==> src/rtl/keypad_lock_ctrl.sv <==
// Keypad door-lock controller: buffered code entry, retry lockout,
// idle auto-relock and in-field code programming.
module keypad_lock_ctrl #(
  parameter int DIGIT_W     = 4,
  parameter int CODE_LEN    = 4,
  parameter int MAX_TRIES   = 3,
  parameter int LOCKOUT_CYC = 16,
  parameter int RELOCK_CYC  = 32,
  parameter logic [CODE_LEN*DIGIT_W-1:0] DEFAULT_CODE = 16'h1234
) (
  input  logic               clk,
  input  logic               reset,
  input  logic               digit_valid,
  input  logic [DIGIT_W-1:0] digit,
  input  logic               enter,
  input  logic               clear,
  input  logic               lock_cmd,
  input  logic               prog_en,
  output logic               unlocked,
  output logic               lockout,
  output logic               prog_mode,
  output logic               code_updated,
  output logic [3:0]         fail_cnt,
  output logic [3:0]         digit_cnt
);
  localparam int CODE_W = CODE_LEN * DIGIT_W;
  localparam int LO_W   = $clog2(LOCKOUT_CYC + 1);
  localparam int RL_W   = $clog2(RELOCK_CYC + 1);
  localparam logic [3:0]      LEN_C   = 4'(CODE_LEN);
  localparam logic [3:0]      OVF_C   = 4'(CODE_LEN + 1);
  localparam logic [3:0]      TRIES_C = 4'(MAX_TRIES);
  localparam logic [LO_W-1:0] LO_LOAD = LO_W'(LOCKOUT_CYC);
  localparam logic [RL_W-1:0] RL_LOAD = RL_W'(RELOCK_CYC);

  typedef enum logic [1:0] {S_LOCKED, S_UNLOCKED, S_LOCKOUT, S_PROGRAM} state_e;

  state_e            state_q, state_d;
  logic [CODE_W-1:0] code_q, code_d;
  logic [CODE_W-1:0] buf_q, buf_d;
  logic [3:0]        cnt_q, cnt_d;
  logic [3:0]        fail_q, fail_d;
  logic [RL_W-1:0]   rl_q, rl_d;
  logic [LO_W-1:0]   lo_q, lo_d;
  logic              unlocked_q, unlocked_d;
  logic              lockout_q, lockout_d;
  logic              prog_q, prog_d;
  logic              upd_q, upd_d;

  logic [CODE_W-1:0] sh_buf;
  logic [3:0]        sh_cnt, fail_inc;
  logic              code_ok, to_locked;

  // Digits beyond CODE_LEN only flag overflow; the buffer keeps the first CODE_LEN.
  always_comb begin
    if (cnt_q < LEN_C) begin
      sh_buf = (buf_q << DIGIT_W) | CODE_W'(digit);
      sh_cnt = cnt_q + 4'd1;
    end else begin
      sh_buf = buf_q;
      sh_cnt = OVF_C;
    end
  end

  assign code_ok  = (cnt_q == LEN_C) && (buf_q == code_q);
  assign fail_inc = fail_q + 4'd1;

  always_comb begin
    state_d   = state_q;
    code_d    = code_q;
    buf_d     = buf_q;
    cnt_d     = cnt_q;
    fail_d    = fail_q;
    rl_d      = rl_q;
    lo_d      = lo_q;
    upd_d     = 1'b0;
    to_locked = 1'b0;
    case (state_q)
      S_LOCKED: begin
        // lock_cmd has no effect here but still masks the lower-priority events
        if (!lock_cmd) begin
          if (clear) begin
            buf_d = '0;
            cnt_d = '0;
          end else if (enter) begin
            buf_d = '0;
            cnt_d = '0;
            if (code_ok) begin
              state_d = S_UNLOCKED;
              fail_d  = '0;
              rl_d    = RL_LOAD;
            end else begin
              fail_d = fail_inc;
              if (fail_inc == TRIES_C) begin
                state_d = S_LOCKOUT;
                lo_d    = LO_LOAD;
              end
            end
          end else if (digit_valid) begin
            buf_d = sh_buf;
            cnt_d = sh_cnt;
          end
        end
      end
      S_UNLOCKED: begin
        if (lock_cmd) begin
          to_locked = 1'b1;
        end else if (!clear && (enter || digit_valid)) begin
          rl_d = RL_LOAD;
        end else if (!clear && prog_en) begin
          state_d = S_PROGRAM;
          buf_d   = '0;
          cnt_d   = '0;
          rl_d    = RL_LOAD;
        end else if (rl_q <= RL_W'(1)) begin
          to_locked = 1'b1;
        end else begin
          rl_d = rl_q - RL_W'(1);
        end
      end
      S_LOCKOUT: begin
        if (lo_q <= LO_W'(1)) begin
          state_d = S_LOCKED;
          fail_d  = '0;
          lo_d    = '0;
        end else begin
          lo_d = lo_q - LO_W'(1);
        end
      end
      S_PROGRAM: begin
        if (lock_cmd) begin
          to_locked = 1'b1;
        end else if (clear) begin
          buf_d = '0;
          cnt_d = '0;
        end else if (enter) begin
          if (cnt_q == LEN_C) begin
            code_d = buf_q;
            upd_d  = 1'b1;
          end
          state_d = S_UNLOCKED;
          buf_d   = '0;
          cnt_d   = '0;
          rl_d    = RL_LOAD;
        end else if (digit_valid) begin
          buf_d = sh_buf;
          cnt_d = sh_cnt;
        end
      end
      default: to_locked = 1'b1;
    endcase
    if (to_locked) begin
      state_d = S_LOCKED;
      buf_d   = '0;
      cnt_d   = '0;
      rl_d    = '0;
    end
    unlocked_d = (state_d == S_UNLOCKED) || (state_d == S_PROGRAM);
    lockout_d  = (state_d == S_LOCKOUT);
    prog_d     = (state_d == S_PROGRAM);
  end

  always_ff @(posedge clk or posedge reset) begin
    if (reset) begin
      state_q    <= S_LOCKED;
      code_q     <= DEFAULT_CODE;
      buf_q      <= '0;
      cnt_q      <= '0;
      fail_q     <= '0;
      rl_q       <= '0;
      lo_q       <= '0;
      unlocked_q <= 1'b0;
      lockout_q  <= 1'b0;
      prog_q     <= 1'b0;
      upd_q      <= 1'b0;
    end else begin
      state_q    <= state_d;
      code_q     <= code_d;
      buf_q      <= buf_d;
      cnt_q      <= cnt_d;
      fail_q     <= fail_d;
      rl_q       <= rl_d;
      lo_q       <= lo_d;
      unlocked_q <= unlocked_d;
      lockout_q  <= lockout_d;
      prog_q     <= prog_d;
      upd_q      <= upd_d;
    end
  end

  assign unlocked     = unlocked_q;
  assign lockout      = lockout_q;
  assign prog_mode    = prog_q;
  assign code_updated = upd_q;
  assign fail_cnt     = fail_q;
  assign digit_cnt    = cnt_q;
endmodule

==> config.mk <==
export PLATFORM = ihp-sg13g2
export DESIGN_NAME = keypad_lock_ctrl
export DESIGN_NICKNAME = d
export VERILOG_FILES = /design/src/rtl/keypad_lock_ctrl.sv
export SDC_FILE = /design/constraint.sdc
export NUM_CORES = 1
export LEC_CHECK = 0
export BUFFER_PORTS_ARGS = -buffer_cell sg13g2_buf_4
export CAP_MARGIN = 20
export CORE_ASPECT_RATIO = 1.75
export CORE_MARGIN = 35
export CORE_UTILIZATION = 53
export DETAILED_ROUTE_END_ITERATION = 6
export PLACE_DENSITY = 0.77
export SLEW_MARGIN = 10
export SYNTH_ARGS = -nofsm -noshare
export SYNTH_HDL_FRONTEND = slang
export SYNTH_SLANG_ARGS = --single-unit
export TNS_END_PERCENT = 10
==> constraint.sdc <==
create_clock -name clk -period 1.3 [get_ports clk]
set_input_delay 0.13 -clock clk [delete_from_list [all_inputs] [get_ports clk]]
set_output_delay 0.13 -clock clk [all_outputs]
set_load 0.05 [all_outputs]
== Yosys cells after proc, flatten, opt, wreduce, memory -nomap -nowiden ==
Cells that the tools add are included.
Operators by class
  magnitude comparators: 3
  reductions and logical operators: 17
  equality and inequality tests: 29
  add/sub/neg operators: 4
  mux-type cells: 71
  bitwise gates (word level): 3
Operators with widths (count)
  $mux 16: 9
  $mux 6: 12
  $mux 4: 14
  $pmux 16 s2: 1
  $mux 5: 6
  $ne 3x3->1 const B: 10
  $mux 2: 13
  $pmux 6 s3: 1
  $eq 16x16->1: 1
  $or 16x4->16: 1
  $pmux 4 s2: 2
  $ne 2x2->1 const B: 6
  $reduce_and 6->1: 2
  $mux 1: 10
  $ne 5x1->1 const B: 2
  $pmux 5 s2: 1
  $reduce_and 10->1: 1
  $reduce_and 5->1: 2
  $add 4x1->4 const B: 2
  $eq 2x2->1 const B: 4
  $pmux 2 s4: 1
  $reduce_and 7->1: 1
  $le 6x1->1 const B: 1
  $sub 6x1->6 const B: 1
  other kinds (18): 23
Storage, ports and cells
  input port bits: 11
  logic and storage cells: 138
  output and inout bits: 12
  register bits after elaboration: 57

== Depth between registers and ports, before layout ==
Gate-level depths: netlist (run 1).
  depth in word-level cells: 11
  mapped depth: 8
  depth with buffers taken out: 6

== Worst setup path before layout (run 1) ==
No wires, ideal clock.
  path kind: register to register
  start: register cnt_q[2], in the netlist digit_cnt[2]
  end: register fail_q[2], in the netlist fail_cnt[2]
  path buffers: 0
  arrival: 1.255 ns
  library setup time: 0.120 ns
  required time: 1.180 ns
  setup slack: -0.075 ns
  clock period less this slack: 1.375 ns
  stages on the path, launching flop included: 7
  cell sequence: dfrbpq_1 nand2b_1 nor4_1 nand4_1 o21ai_1 o21ai_1 a21o_1
On the way
  cells in the longest elaborated chain, start to end: 7
RTL lines
  start: declaration: line 40  | logic [3:0] cnt_q, cnt_d;
  start signal: assignment: line 179  | cnt_q <= cnt_d;
  $eq 4x3->1: line 64  | assign code_ok = (cnt_q == LEN_C) && (buf_q == code_q);
  $logic_and 1x1->1: line 64
  $mux 4: line 87  | if (code_ok) begin
  $mux 4: line 84  | end else if (enter) begin
  $mux 4: line 81  | if (clear) begin
  $mux 4: line 80  | if (!lock_cmd) begin
  $pmux 4 s2: line 77  | case (state_q)
  end signal: assignment: line 180  | fail_q <= fail_d;
  end: declaration: line 41  | logic [3:0] fail_q, fail_d;
Every way passes these cells. The select of a mux whose other input is x is not followed.
A chain may end at the register's enable or synchronous reset.

== Final worst setup path (run 1) ==
  start: register code_q[11]
  end: register rl_q[4]
On the way
  cells in the longest elaborated chain, start to end: 4
RTL lines
  start: declaration: line 38  | logic [CODE_W-1:0] code_q, code_d;
  start signal: assignment: line 177  | code_q <= code_d;
  $eq 16x16->1: line 64
  $logic_and 1x1->1: line 64
  $ne 3x3->1 (no line)
  $reduce_and 10->1 (no line)
  end signal: assignment: line 181  | rl_q <= rl_d;
  end: declaration: line 42  | logic [RL_W-1:0] rl_q, rl_d;
Every way passes these cells.

==> results of run 1 <==
## worst register-to-register path, stage delays in order, from the launching register on
cell and delay (ns):
dfrbpq_2 0.20, xor2_1 0.11, nor4_2 0.17, nand4_1 0.14
buf_2 0.12, nor4_1 0.19, a21oi_2 0.09, a21o_1 0.14
## routing by layer
| metal | track usage | wire length (microns) | up-vias | part of all wire |
|---|---|---|---|---|
| Metal5 | 0 | 0 | - | 0 |
| Metal4 | 0.00313 | 427 | 0 | 0.047 |
| Metal3 | 0.0557 | 3280 | 62 | 0.36 |
| Metal2 | 0.126 | 5420 | 999 | 0.59 |
| Metal1 | - | - | 1166 | - |
## power by group
group | internal [W] | switching, W
sequential | 0.00271 | 0.000186
clock | 0.000301 | 0.000361
combinational | 0.000577 | 0.000689
## kinds of logic (layout without fill, tap and decap cells)
logic type / Yosys count / in the layout / share of synthesized area
AOI/OAI and AO/OA: 51 / 51 / 0.102
xor gates and xnor gates: 16 / 16 / 0.0453
buffers and inverters: 22 / 94 / 0.0308
DFF: 55 / 55 / 0.526
muxes: 28 / 28 / 0.0999
other: 1 / 1 / 0.00142
and+or+nand+nor: 107 / 107 / 0.195
## registers in the layout, summed over array words and instances, names as in the netlist
| signal | flops |
|---|---|
| buf_q | 16 |
| code_q | 16 |
| rl_q | 6 |
| lo_q | 5 |
| fail_cnt | 4 |
| digit_cnt | 3 |
| state_q | 2 |
| code_updated | 1 |
| lockout | 1 |
| prog_mode | 1 |
## cell usage after synthesis, drive strengths merged (7+ instances only)
cell type,instances,share of area
nand2,12,0.018
nor2,20,0.028
dfrbpq,55,0.53
mux2,28,0.10
nor4,12,0.028
buf,9,0.017
and2,18,0.032
xor2,8,0.023
xnor2,8,0.023
inv,13,0.014
a21o,11,0.027
nand3,7,0.012
nand2b,11,0.021
nand4,7,0.015
or2,7,0.013
o21ai,13,0.023
a21oi,22,0.041
## through the flow
step | total power, W | cell area [sq um] | setup slack, ns | setup TNS [ns]
after global placement | 0.00414 | 5730 | -0.0298 | -0.0838
after detailed placement | 0.00417 | 5730 | -0.0488 | -0.182
after floorplan | 0.00377 | 5130 | -0.00207 | -0.114
after global routing | 0.00503 | 5970 | -0.0586 | -0.457
final | 0.00482 | 5970 | 0.0281 | 0
after CTS | 0.00483 | 5930 | -0.00497 | -0.00497
## worst max-delay path by stage
stage	from	to	cells past startpoint
global route	state_q[0]	rl_q[1]	7
detailed placement	code_q[11]	fail_cnt[2]	8
finish	code_q[11]	rl_q[4]	7
floorplan	reset	buf_q[0]	1
global placement	buf_q[11]	fail_cnt[2]	8
CTS	code_q[11]	rl_q[5]	7
## repair_timing
action / CTS / global route
pin swaps: 1 / 6
hold buffers: 0 / 0
resized for setup: 3 / 8
setup buffers: 0 / 1
endpoints found under the setup margin: 13 / 34
## final cells by class
class                   count  area (sq um)  area share
tie cells                   1          7.26     0.00122
repair buffers             66           711       0.119
inverters                  13          72.6      0.0122
clock inverters             1          5.44    0.000912
clock buffers              14           167      0.0280
flip-flops and latches     55          2710       0.453
multi-input cells         202          2300       0.385
==> results.toml, run 1 <==
[sta]
rsz0062_at_grt = "yes"
tightest_slew_ns = 0.255
max_slew_margin = 0.898
setup_viol = 0
finalCriticalPeriod_ns = 1.27
fmax_mhz = 786
hold_violations = 0
drv_fanout = 0
whs_ns = 0.110
fin_crit_sh = 0.978
fin_worst_skew_ns = 0.00767
drv_slew = 0

[power]
power_per_cell_area_mw_per_mm2 = 808
vdd_drop_max_mv = 6.61
cellLeakagePower_nw = 234

[worst_setup_path]
cpPeakStageDelay_ns = 0.20
required_ns = 1.42
critPathKind = "reg2reg"
cp_top_family = "simple AND/OR/NAND/NOR gates"
critPathBufInv = 1
cp-start-kind = "flop"
r2r-start = "code_q[11]"
rr_endpoint = "rl_q[4]"
end_kind = "flop"
crit_slowest_cell = "dfrbpq_2"
worstPathCellList = "xor2_1 -> nor4_2 -> nand4_1 -> buf_2 -> nor4_1 -> a21oi_2 -> a21o_1"
r2r_slack_ns = 0.03
critPathArrivalTime_ns = 1.39
critPathMaxFanout = 5
reg2regPathDepth = 7

[drt]
dr.first_iter.drc_count = 93
ant_nets = 0
avgViaCountPerCell = 6.33
routedWlPerCell_microns = 25.9
vias = 2227
wirelength_microns = 9120
drc = 0
drt-pass1-iter-count = 4

[synthesis]
syn_inst = 280
yosys_warnings = 1
syn_area_per_cell_sq_um = 18.3
netlist_area_sq_mm = 0.00512
synth.distinct_cells = 34
ys.flop_type = "dfrbpq_1"
ys_seq_area_frac = 0.526
ys_ff_latch = 55
synthesis.nets = 291

[cells_and_area]
final_core_utilization = 0.647
final_common_cell = "dfrbpq_1"
drive_gt1_frac = 0.190
diodes = 0
layout.nets = 359
syn2layout_area_growth_pct = 16.5
layout_common_cells = "dfrbpq_1, buf_4, buf_1"
fillers = 471
fin_cells = 352

[die]
die_h_microns = 200
start_util = 0.556
core_area_sq_mm = 0.00922
row_count = 33
dieArea_sq_mm = 0.0289
die_w_microns = 144
n_tap_cell = 0
io_pins = 23

[run]
max_cap_viol_count = 0

[worst_hold_path]
hp-start = "enter"
hp-class = "in2reg"
min_to = "rl_q[5]"
min_path_cells = 3

[status]
status = "completed"

[global_route]
grt_use_total = 0.0438
grt_pass1_vias = 2217
antenna_found_initial = 0
grt_max_degree = 9
gr-total-overflow = 0
grt_pass1_wl_microns = 14300

[place]
gp_congestion = 0.483
dp_hpwl_microns = 7160
placed_cells = 336
portBuffers = 21

[clock_tree]
htree_num_levels = 3
cts_num_sinks = 55
cts_tree = "built"
path_clk_slew_ns = 0.05
clockRootBuffer = "buf_4"
cts_buffers = 9
clock_path_buffers = 2
clk_latency_ns = 0.24
Note: power is estimated with default switching activity, not from simulation.
==> run 2, diff against run 1 <==
--- a/config.mk
+++ b/config.mk
@@ -7,11 +7,13 @@
 export LEC_CHECK = 0
 export BUFFER_PORTS_ARGS = -buffer_cell sg13g2_buf_4
 export CAP_MARGIN = 20
+export CELL_PAD_IN_SITES_DETAIL_PLACEMENT = 1
+export CELL_PAD_IN_SITES_GLOBAL_PLACEMENT = 1
 export CORE_ASPECT_RATIO = 1.75
 export CORE_MARGIN = 35
-export CORE_UTILIZATION = 53
+export CORE_UTILIZATION = 44
 export DETAILED_ROUTE_END_ITERATION = 6
-export PLACE_DENSITY = 0.77
+export PLACE_DENSITY_LB_ADDON = 0.1
 export SLEW_MARGIN = 10
 export SYNTH_ARGS = -nofsm -noshare
 export SYNTH_HDL_FRONTEND = slang
==> run 2 against run 1 <==
Net effect: final cell count rose by 6.0%; critical path depth rose by 1; flip-flop and latch count did not move; critical path type unchanged.
==> results.toml, run 2 (synthesis results as in run 1) <==
[status]
status = "completed"

[place]
gp_congestion = 0.485
placed_cell_area_sq_mm = 0.00587
pre_cts_ws_ns = -0.0179
placed_cells = 357
dp_hpwl_microns = 7790
portBuffers = 21

[die]
core_area_sq_mm = 0.0113
dieArea_sq_mm = 0.0322
die_w_microns = 152
row_count = 37
die_h_microns = 213
io_pins = 23
n_tap_cell = 0
start_util = 0.452

[worst_setup_path]
crit_start = "code_q[11]"
r2r-start = "code_q[11]"
critPathCapture = "fail_cnt[3]"
reg2regPathDepth = 8
end_kind = "flop"
r2r_slack_ns = 0.03
rr_endpoint = "fail_cnt[3]"
critPathKind = "reg2reg"
required_ns = 1.36
critPathArrivalTime_ns = 1.34
critPathMaxFanout = 6
cp-start-kind = "flop"

[cells_and_area]
layout_common_cells = "buf_1, dfrbpq_1, mux2_1"
diodes = 0
syn2layout_area_growth_pct = 21.0
fin_cells = 373
final_common_cell = "buf_1"
reg.largest.list = "buf_q: 16 flops, code_q: 16 flops, rl_q: 6 flops"
fin_area_sq_mm = 0.00620
drive_gt1_frac = 0.172
layout.nets = 379
fillers = 751

[drt]
dr.first_iter.drc_count = 87
ant_nets = 0
avgViaCountPerCell = 5.97
drc = 0
wirelength_microns = 9620
drt-pass1-iter-count = 4
routedWlPerCell_microns = 25.8
vias = 2227

[sta]
fin_worst_skew_ns = 0.00258
max_slew_margin = 0.897
setup_viol = 0
hold_violations = 0
fin_crit_sh = 0.979
drv_slew = 0
rsz0062_at_grt = "yes"
fmax_mhz = 786
drv_fanout = 0
setup_ws_ns = 0.0277
tightest_slew_ns = 0.257
finalCriticalPeriod_ns = 1.27
whs_ns = 0.157

[global_route]
gr-usage-metal2 = 0.123
grt_use_total = 0.0417
gr-total-overflow = 0
grt_max_degree = 9
use_metal4 = 0
grt_pass1_vias = 2335
antenna_found_initial = 0
top_usage_layer = "Metal2"
use_metal3 = 0.0525
grt_pass1_wl_microns = 15400

[clock_tree]
cts_hold_buf = 0
cts_num_sinks = 55
path_clk_slew_ns = 0.03
htree_num_levels = 3
clk_latency_ns = 0.18
cts_buffers = 9
clock_path_buffers = 2
cts_tree = "built"
clockRootBuffer = "buf_8"

[worst_hold_path]
hp-class = "in2reg"

[run]
max_cap_viol_count = 0

[power]
cellLeakagePower_nw = 321
vdd_drop_max_mv = 5.67
power_per_cell_area_mw_per_mm2 = 837
==> run 2: worst min-delay path by stage <==
| stage | from | end | slack [ns] | cells after the start |
|---|---|---|---|---|
| 2_1_floorplan | enter | rl_q[5] | 0.25 | 2 |
| 3_3_place_gp | code_q[12] | code_q[12] | 0.28 | 2 |
| 3_5_place_dp | lo_q[4] | lo_q[4] | 0.28 | 2 |
| 4_1_cts | enter | rl_q[5] | 0.16 | 3 |
| 5_1_grt | enter | rl_q[5] | 0.15 | 3 |
| 6_report | enter | rl_q[5] | 0.16 | 3 |
==> run 2: metal layers <==
| layer | part of all wire | wire [microns] | vias to the layer above |
|---|---|---|---|
| Metal1 | - | - | 1206 |
| Metal2 | 0.62 | 5920 | 992 |
| Metal3 | 0.36 | 3490 | 29 |
| Metal4 | 0.022 | 207 | 0 |
| Metal5 | 0 | 0 | - |
==> run 2: power breakdown <==
part / switching [W] / total [W] / internal [W]
registers: 0.000184 / 0.00291 / 0.00272
clock network: 0.000412 / 0.000976 / 0.000564
logic: 0.000697 / 0.00131 / 0.000609
==> run 2: timing repair <==
item                       in CTS  in global routing
pin swaps                       1                 17
setup endpoints to repair      11                 27
gates resized for setup         4                  8
setup buffers                   0                  1
==> run 2: cell type report <==
| class | count | area (sq um) | area share |
|---|---|---|---|
| multi-input cells | 202 | 2320 | 0.374 |
| inverters | 13 | 72.6 | 0.0117 |
| tie cells | 1 | 7.26 | 0.00117 |
| flip-flops and latches | 55 | 2700 | 0.436 |
| repair buffers | 86 | 835 | 0.135 |
| clock inverters | 1 | 5.44 | 0.000878 |
| clock buffers | 15 | 256 | 0.0413 |
==> run 2: worst max-delay path, cell delays in order, from the launching register on <==
cell and delay [ns]:
dfrbpq_1 0.19, xor2_1 0.12, nor4_2 0.15, nand4_1 0.17
buf_2 0.12, o21ai_1 0.10, buf_2 0.13, o21ai_1 0.07
a21o_1 0.12
==> run 2: metrics by stage <==
stage	total power, W	setup TNS (ns)	utilization
floorplan	0.00377	-0.114	-
global placement	0.00420	-0.00427	0.518
detailed placement	0.00422	-0.0609	0.518
CTS	0.00521	-0.00657	0.542
global route	0.00543	-0.934	0.546
finish	0.00519	0	0.546
